--- src/rtl/i2c_fifo_read_prefetch.sv ---
// First-word-fall-through prefetch stage on the I2C async FIFO read side.
// Optional level_o port enabled by defining I2C_FIFO_PREFETCH_LEVEL_EN.
module i2c_fifo_read_prefetch #(
    parameter int data_size = 8
) (
    input  logic                 read_clock_i,
    input  logic                 read_reset_n_i,
    input  logic                 flush_i,
    input  logic                 read_empty_i,
    input  logic [data_size-1:0] read_data_i,
    output logic                 read_inc_o,
    output logic [data_size-1:0] data_o,
    output logic                 valid_o,
    input  logic                 ready_i
`ifdef I2C_FIFO_PREFETCH_LEVEL_EN
    ,
    output logic [1:0]           level_o
`endif
);

    typedef enum logic [1:0] {
        EMPTY = 2'd0,
        ONE   = 2'd1,
        TWO   = 2'd2
    } state_t;

    state_t               state_q, state_d;
    logic                 inflight_q, inflight_d;
    logic                 head_q, head_d;
    logic                 tail_q, tail_d;
    logic [data_size-1:0] mem_q [2];
    logic [data_size-1:0] mem_d [2];

    logic                 deq;
    logic                 capture;
    logic [2:0]           occ;

    always_ff @(posedge read_clock_i or negedge read_reset_n_i) begin
        if (!read_reset_n_i) begin
            state_q    <= EMPTY;
            inflight_q <= 1'b0;
            head_q     <= 1'b0;
            tail_q     <= 1'b0;
            mem_q[0]   <= '0;
            mem_q[1]   <= '0;
        end else begin
            state_q    <= state_d;
            inflight_q <= inflight_d;
            head_q     <= head_d;
            tail_q     <= tail_d;
            mem_q[0]   <= mem_d[0];
            mem_q[1]   <= mem_d[1];
        end
    end

    // Outputs: head word and valid come straight from flops.
    always_comb begin
        valid_o    = (state_q != EMPTY);
        data_o     = mem_q[head_q];
        deq        = valid_o & ready_i;
        occ        = {1'b0, state_q} + {2'b00, inflight_q};
        read_inc_o = ~read_empty_i & ~flush_i
                   & (occ < (3'd2 + {2'b00, deq}));
    end

    always_comb begin
        capture    = inflight_q & ~flush_i;
        state_d    = state_q;
        inflight_d = read_inc_o & ~read_empty_i & ~flush_i;
        head_d     = head_q ^ deq;
        tail_d     = tail_q ^ capture;
        mem_d[0]   = mem_q[0];
        mem_d[1]   = mem_q[1];
        if (capture) begin
            mem_d[tail_q] = read_data_i;
        end
        unique case (state_q)
            EMPTY: if (capture) state_d = ONE;
            ONE: begin
                if (capture && !deq) state_d = TWO;
                else if (!capture && deq) state_d = EMPTY;
            end
            TWO: if (deq) state_d = ONE;
            default: state_d = EMPTY;
        endcase
        // A flush drops everything, including the word arriving this cycle.
        if (flush_i) begin
            state_d = EMPTY;
            head_d  = 1'b0;
            tail_d  = 1'b0;
        end
    end

`ifdef I2C_FIFO_PREFETCH_LEVEL_EN
    assign level_o = state_q;
`endif

endmodule

--- config.mk ---
export PLATFORM = asap7
export DESIGN_NAME = i2c_fifo_read_prefetch
export DESIGN_NICKNAME = d
export VERILOG_FILES = /design/src/rtl/i2c_fifo_read_prefetch.sv
export SDC_FILE = /design/constraint.sdc
export NUM_CORES = 1
export LEC_CHECK = 0
export BUFFER_PORTS_ARGS = -buffer_cell BUFx2_ASAP7_75t_R
export CAP_MARGIN = 20
export CORE_MARGIN = 1.5
export CORE_UTILIZATION = 38
export CORNER = BC
export DETAILED_ROUTE_END_ITERATION = 12
export GPL_TIMING_DRIVEN = 0
export PLACE_DENSITY_LB_ADDON = 0.05
export SLEW_MARGIN = 0
export SYNTH_ARGS = -nofsm -noshare
export SYNTH_HDL_FRONTEND = slang
export SYNTH_SLANG_ARGS = --single-unit
--- constraint.sdc ---
# times in ps, capacitances in fF
create_clock -name read_clock_i -period 490 [get_ports read_clock_i]
set_clock_uncertainty 10 [all_clocks]
set_input_delay 147 -clock read_clock_i [delete_from_list [all_inputs] [get_ports read_clock_i]]
set_output_delay 147 -clock read_clock_i [all_outputs]
set_load 3 [all_outputs]
## Word level (Yosys, flattened, before mapping)

Index checks and enable logic that the tools add are counted.

| word-level totals | value |
|---|---|
| output and inout bits | 10 |
| bits of input ports | 13 |
| latch bits | 0 |
| word-level logic and storage cells | 51 |
| memories kept | 0 |
| bits in writable memories | 0 |
| memory bits (read-only) | 0 |
| flip-flop bits (word level) | 21 |

| cells by class | value |
|---|---|
| div/mod/pow operators | 0 |
| $add $sub $neg | 2 |
| shift operators | 0 |
| $mul | 0 |
| $lt $le $gt $ge | 4 |
| muxes and demuxes | 14 |
| reductions and logical operators | 8 |
| bitwise logic cells | 12 |
| equality and inequality tests | 5 |

Operators with widths:

| kind | count |
|---|---|
| 8-bit 2-to-1 mux | 4 |
| 16-bit bitwise mux | 1 |
| 2-bit 2-to-1 mux | 5 |
| 8-bit demux with 1-bit select | 1 |
| 1-bit AND | 6 |
| 3-bit inequality test, second input constant | 2 |
| 2-bit case mux with 3 select lines | 1 |
| 2-bit greater-or-equal comparator, second input constant | 2 |
| 4-bit inequality test, second input constant | 1 |
| 1-bit inverter with 2-bit output | 2 |
| 2-bit by 1-bit adder with 3-bit output | 1 |
| 2-bit by 1-bit adder with 3-bit output, first input constant | 1 |
| 1-bit logical AND | 3 |
| 3-bit less-than comparator | 1 |
| 3-bit AND reduction | 1 |
| 2-bit by 1-bit == test with 1-bit output, second input constant | 1 |
| 2-bit == test, second input constant | 1 |
| 1-bit logical NOT | 2 |
| 2-bit logical NOT | 1 |
| 2-bit by 1-bit less-than comparator with 1-bit output, second input constant | 1 |
| 1-bit 2-to-1 mux | 2 |
| 1-bit inverter | 2 |
| 2-bit nonzero test | 1 |
| 1-bit bitwise XOR | 2 |

## Longest topological paths before layout

Gate-level depths: netlist of the first run.

| logic depth | value |
|---|---|
| word-level depth | 8 |
| depth in mapped cells | 6 |
| mapped depth without buffers | 3 |

## Worst setup path before layout of the first run

Ideal clock, no wire load.

| timing | value |
|---|---|
| path type | input port to output port |
| from | input ready_i |
| to | output read_inc_o |
| slack | 111.8 ps |
| path buffers | 1 |
| arrival time | 221.2 ps |
| stages | 4 |
| data required time | 333.0 ps |
| path through | BUFx2 OA21x2 AO21x1 AND3x1 |

| on the way | value |
|---|---|
| word-level cells in the longest chain between the ends | 4 |

RTL lines:

| item | line | source |
|---|---|---|
| start: declaration | 14 | `input logic ready_i` |
| 1-bit AND | 60 | `deq = valid_o & ready_i;` |
| 2-bit by 1-bit adder with 3-bit output | 63 | `& (occ < (3'd2 + {2'b00, deq}));` |
| 3-bit less-than comparator | 63 |  |
| 1-bit AND | 63 |  |
| end: declaration | 11 | `output logic read_inc_o,` |

Every way passes these cells.

## Worst setup path after layout of the first run

Same ends and word-level chain as after synthesis.

==> metrics.cfg, run 1 <==
[cells_and_area]
drive_gt1_share_pct = 35.5
multi_input_area_um2 = 6.60
postLayoutCoreUtil_pct = 50.6
nNetsFinal = 169
nFillCells = 218
synthToLayoutAreaGrowth_pct = 26.3
diodes = 0
ff_latch_area_um2 = 7.96

[power_and_ir_drop]
p_int_mw = 0.126
p_sw_share_pct = 30.8
clkPwrFrac_pct = 23.2
p_switching_mw = 0.0564
comb_power_share_pct = 32.4
pwr_density_cell_mw_per_mm2 = 9060
pwr-share-seq_pct = 44.4
ir_worst_vdd_mv = 2.37
p_total_mw = 0.183
leakagePower_nw = 9.98

[worst_setup_path]
crit_required_ps = 333
rr_startpoint = inflight_q$_DFF_PN0_
crit_path_end_kind = primary output
r2r_setup_slack_ps = 322
r2r_end = mem_q[7]$_DFFE_PN0P_
critPathLaunchType = input port
r2r_cells = 6
crit_type = in -> out
cp_max_fo = 8
crit_arrival_ps = 237

[cts]
cts-buffers-inserted = 3
cts-root-buf = BUFx2
hold_buffers = 0
tritoncts = built
cts_setup_buffers = 0
clock_latency_ps = 35
ctsResizeCount = 0
clkSinkCount = 21
cts_htree_levels = 1
path_clk_slew_ps = 27
clockBufferDepth = 2

[sta]
min_period_ps = 394
fmax_mhz = 2540
rsz0062_at_grt = false
whs_ps = 38.8
setup_violations = 0
fin_crit_sh_pct = 80.5
tightest_slew_ps = 69.7
setup-tns-final_ps = 0
drv_slew = 0
slew_headroom_pct = 78.2
finalHoldViolCount = 0

[detailed_routing]
first_pass_iters = 2
wl_per_cell_um = 1.54
ant_nets = 0
drt-total-wl_um = 310
via_count = 1115
drc = 0
drt_iter0_markers = 9
vias_per_cell = 5.55

[grt]
grtUsageTotal_pct = 4.51
grt_max_degree = 22
grt_overflow = 0
grt_pass1_wl_um = 506
grt_pass1_vias = 1114

[floorplan]
io_pins = 23
die_w_um = 9.48
die_area_um2 = 89.9
die_y_um = 9.48
fp.coreArea_um2 = 39.9
initial_utilization_pct = 40.0
placementRows = 23

[worst_hold_path]
min_from = mem_q[9]$_DFFE_PN0P_
holdCritPathClass = reg -> reg
hold_path_depth = 2
holdPathEnd = mem_q[9]$_DFFE_PN0P_

[place]
dp_hpwl_um = 224
gp_congestion = 0.485
port_buffers = 21

[logic_synthesis]
ys_ff_latch = 21
synth_area_um2 = 16.0
synth.area.top_cells = DFFASRHQNx1 (50%), OA21x2 (13%), NAND2x1 (10%)
yosysWarnings = 1
yosysSeqAreaShare_pct = 49.8
synth_top_area_cell = DFFASRHQNx1
yosysTopAreaCellShare_pct = 49.8
syn-instance-count = 110
yosysUniqueCellTypes = 17
avgSynthCellArea_um2 = 0.145

[outcome]
outcome = finished clean

[job]
max_cap_viol_count = 0

-- layer usage --
layer	track usage [%]	vias to the layer above	wire length, µm
M3	9.17	59	150
M4	1.78	15	24
M5	1.65	0	13
M2	9.35	615	122
M7	0	-	0
M1	-	426	-
M6	0	0	0
-- placed cells by master, fill, tap and decap left out --
master | synthesis | layout
AOI211x1 | 1 | 1
INVx1 | 12 | 12
AND2x2 | 1 | 1
AO21x1 | 10 | 10
OA21x2 | 20 | 20
AND3x1 | 11 | 11
BUFx2 | 4 | 28
DFFASRHQNx1 | 21 | 21
NOR2x2 | 1 | 1
BUFx12f | 1 | 1
OAI21x1 | 1 | 1
OR3x1 | 3 | 3
BUFx12 | 0 | 1
TIEHIx1 | 1 | 21
XOR2x2 | 1 | 1
BUFx6f | 2 | 2
NAND2x1 | 19 | 19
AOI21x1 | 1 | 1
-- worst max-delay path by stage --
stage                        from          to  slack [ps]  cells past startpoint
after floorplan           ready_i  read_inc_o         112                      4
after global placement    ready_i  read_inc_o          98                      5
after detailed placement  ready_i  read_inc_o          97                      5
after CTS                 ready_i  read_inc_o          96                      5
after global routing      ready_i  read_inc_o          92                      5
final                     ready_i  read_inc_o          96                      5
-- logic make-up after synthesis --
family / Yosys count / share of synthesized area, %
xor gates and xnor gates: 1 / 1.00
buffers and inverters: 19 / 8.58
AOI/OAI and AO/OA: 33 / 20.8
and+or+nand+nor: 35 / 19.5
DFF: 21 / 49.8
other: 1 / 0.274
-- power groups by stage --
stage | clock network [mW] | logic [mW] | registers (mW)
after floorplan | 0 | 0.0459 | 0.0823
after global routing | 0.0453 | 0.0625 | 0.0818
final | 0.0423 | 0.0593 | 0.0812
after detailed placement | 0 | 0.0595 | 0.0829
after CTS | 0.0433 | 0.0598 | 0.0812
after global placement | 0 | 0.0591 | 0.0828
-- sequential cells by signal, indices dropped and copies added (netlist names) --
signal      count
state_q         2
mem_q          16
tail_q          1
inflight_q      1
head_q          1
-- cell usage after synthesis --
cell         number
XOR2x2            1
NAND2x1          19
AO21x1           10
AOI21x1           1
OA21x2           20
INVx1            12
OR3x1             3
BUFx12f           1
AOI211x1          1
OAI21x1           1
BUFx2             4
TIEHIx1           1
BUFx6f            2
AND3x1           11
DFFASRHQNx1      21
AND2x2            1
NOR2x2            1
-- worst max-delay path: stages --
cell and delay (ps):
BUFx2 19, AO21x1 17, AO21x1 14, AND3x1 20
BUFx2 18
-- stage by stage --
stage / cell area [µm²] / cells / setup WS (ps)
after global routing: 20.2 / 201 / 92.5
after global placement: 19.7 / 197 / 97.6
final: 20.2 / 201 / 95.7
after CTS: 20.2 / 201 / 96.2
after detailed placement: 19.7 / 197 / 97.1
after floorplan: 16.9 / 130 / 112
-- area by class of cell --
class,instances,share of cell area (%)
plain buffers,7,4.19
clock buffers,4,2.24
inverters,12,2.60
multi-input cells,69,32.7
flip-flops and latches,21,39.5
well taps,46,6.65
tie cells,21,4.55
repair buffers,21,7.59
(Power assumes the default switching activity.)
==> run 2: changes to the inputs <==
- ABC_AREA: not set -> 1
- clock period: 490 -> 365 ps (I/O delays scaled with it)
==> run 2 against run 1 <==
Net effect: wire length up 2.9%; clock power down 4%; largest power group unchanged; critical path depth unchanged; die area up 1.4%; synthesized cell count up 6.4%; area after synthesis up 2.0%; hold slack worse by 0.22 ps; count of clock-buffer cells in the layout unchanged.
==> metrics.cfg, run 2 <==
[logic_synthesis]
yosysSeqAreaShare_pct = 48.8
synth_compound_area_share_pct = 17.6
ys.flop_type = DFFASRHQNx1
ys_ff_latch = 21
async_flop_share_pct = 100
yosysUniqueCellTypes = 20
yosysWarnings = 1
synth_comb_area_leader = simple AND/OR/NAND/NOR gates
yosysTopAreaCellShare_pct = 48.8
yosys.area_share.simple_pct = 25.5
synth_xor_area_share_pct = 0
synth_area_um2 = 16.3
synth.area.top_cells = DFFASRHQNx1 (49%), AO21x1 (9.7%), NAND2x1 (7.5%)
avgSynthCellArea_um2 = 0.139
synth_top_area_cell = DFFASRHQNx1
yosys-top-cells-count = DFFASRHQNx1 (21), AO21x1 (18), INVx1 (16)
synthAdderAreaFrac_pct = 0
yosysMostFrequentCell = DFFASRHQNx1
syn-instance-count = 117

[cts]
tritoncts = built
cts_htree_levels = 1
clockBufferDepth = 2
ctsResizeCount = 0
cts-buffers-inserted = 3
cts-root-buf = BUFx2
path_clk_slew_ps = 26
cts_setup_buffers = 0
clkSinkCount = 21
hold_buffers = 0
clock_latency_ps = 34

[sta]
fin_crit_sh_pct = 84.5
min_period_ps = 308
setup_violations = 0
tightest_slew_ps = 69.2
setup-tns-final_ps = 0
drv_slew = 0
slew_headroom_pct = 78.4
fmax_mhz = 3240
finalHoldViolCount = 0
rsz0062_at_grt = false

[grt]
grt_max_degree = 22
grt_pass1_wl_um = 535
grt_pass1_vias = 1133
grt_overflow = 0
grtUsageTotal_pct = 4.65

[detailed_routing]
drt-total-wl_um = 319
wl_m2_um = 129
first_pass_iters = 2
wl_m3_um = 146
drt_iter0_markers = 9
via_count = 1123
vias_per_cell = 5.37
wl_per_cell_um = 1.53
drc = 0
ant_nets = 0
wl_m4_um = 30

[power_and_ir_drop]
ir_worst_vdd_mv = 3.08
pwr_density_cell_mw_per_mm2 = 11200
leakagePower_nw = 9.56

[worst_setup_path]
slowest_delay_ps = 22
critical_path.cell_chain = BUFx2, INVx1, AND3x1, NOR3x1, BUFx2
crit_required_ps = 246
crit_path_end_kind = primary output
crit_type = in -> out
slowest_stage = AND3x1
critPathLaunchType = input port
crit_buf_inv = 3
crit_arrival_ps = 189
cpLargestDelayFamily = buffers and inverters
crit_top_cell = BUFx2
cp_max_fo = 3

[cells_and_area]
drive_gt1_share_pct = 29.4
synthToLayoutAreaGrowth_pct = 25.2
final_common_cell = BUFx2
final_cells = 209
multi_input_area_um2 = 7.03
final_area_um2 = 20.4
nNetsFinal = 177
ff_latch_area_um2 = 7.96
final_cell_mix = BUFx2 (27), DFFASRHQNx1 (21), TIEHIx1 (21)
top_register = mem_q
diodes = 0
largest_reg_flops = 16
nFillCells = 231
reg.largest.list = mem_q: 16 flops, state_q: 2 flops

[outcome]
outcome = finished clean

[job]
max_cap_viol_count = 0

[floorplan]
die_area_um2 = 91.2
die_w_um = 9.55
io_pins = 23
initial_utilization_pct = 40.2
die_y_um = 9.55
placementRows = 23
fp.coreArea_um2 = 40.6

[worst_hold_path]
holdCritPathClass = reg -> reg

[place]
gp_congestion = 0.480
dpl-instance-area_um2 = 20.1
dp_hpwl_um = 235
dp_cells = 205
port_buffers = 22

run 2: cell count changes after synthesis, moves of 2 or more:
cell | before | now
AO21x1 | 10 | 18
BUFx2 | 4 | 1
BUFx3 | 0 | 4
INVx1 | 12 | 16
NAND2x1 | 19 | 14
NAND2x2 | 0 | 3
NOR2x1 | 0 | 8
NOR3x1 | 0 | 2
OA21x2 | 20 | 9
OR2x2 | 0 | 2
OR3x1 | 3 | 0
run 2: routing by layer:
layer	part of all wire [%]	track usage (%)	up-vias
M7	0	0	-
M6	0	0	0
M5	3.8	1.23	0
M4	9.4	2.10	15
M3	46	8.97	58
M2	40	10.4	606
M1	-	-	444
run 2: power by group:
part           total, mW  internal, mW  switching, mW  leakage [nW]
Combinational     0.0802        0.0398         0.0404          6.95
Sequential         0.107        0.0957         0.0109          2.44
Clock             0.0408        0.0147         0.0261         0.174
run 2: cells by family (layout without fill, tap and decap cells):
group                  Yosys count  after routing
and+or+nand+nor                 43             43
AOI/OAI and AO/OA               30             30
buffers and inverters           22             48
DFF                             21             21
other                            1             21
run 2: stage by stage:
stage,util (%),power (mW),hold slack (ps),setup WS [ps]
6_report,50.3,0.228,38.6,56.6
5_1_grt,50.3,0.236,39.8,53.7
4_1_cts,50.3,0.230,38.6,56.0
3_5_place_dp,49.6,0.190,37.9,56.2
2_1_floorplan,-,0.169,36.2,88.6
3_3_place_gp,49.6,0.189,37.7,56.7
run 2: area by class of cell:
type / instances / share of cell area [%]
inverter: 16 / 3.43
clock buffer: 4 / 1.43
tie: 21 / 4.50
timing repair buffer: 22 / 7.86
sequential: 21 / 39.0
tap: 46 / 6.57
buffer: 6 / 2.79
multi-input combinational: 73 / 34.4
run 2: path summary, 6_finish.rpt:
| kind | depth (start not counted) | to | slack, ps | start |
|---|---|---|---|---|
| max | 5 | read_inc_o | 57 | ready_i |
| min | 2 | mem_q[11]$_DFFE_PN0P_ | 39 | mem_q[11]$_DFFE_PN0P_ |
| max reg2reg | 4 | mem_q[13]$_DFFE_PN0P_ | 202 | inflight_q$_DFF_PN0_ |
| min reg2reg | 2 | mem_q[11]$_DFFE_PN0P_ | 39 | mem_q[11]$_DFFE_PN0P_ |
| max in group asynchronous | 1 | mem_q[2]$_DFFE_PN0P_ | 259 | read_reset_n_i |
| min in group asynchronous | 1 | state_q[0]$_DFFE_PN0P_ | 70 | read_reset_n_i |
run 2: worst register-to-register path, stage delays in order (launching register included):
cell and delay [ps]:
DFFASRHQNx1 58, NOR2x2 19, BUFx3 25, NAND2x2 21, AO21x1 18
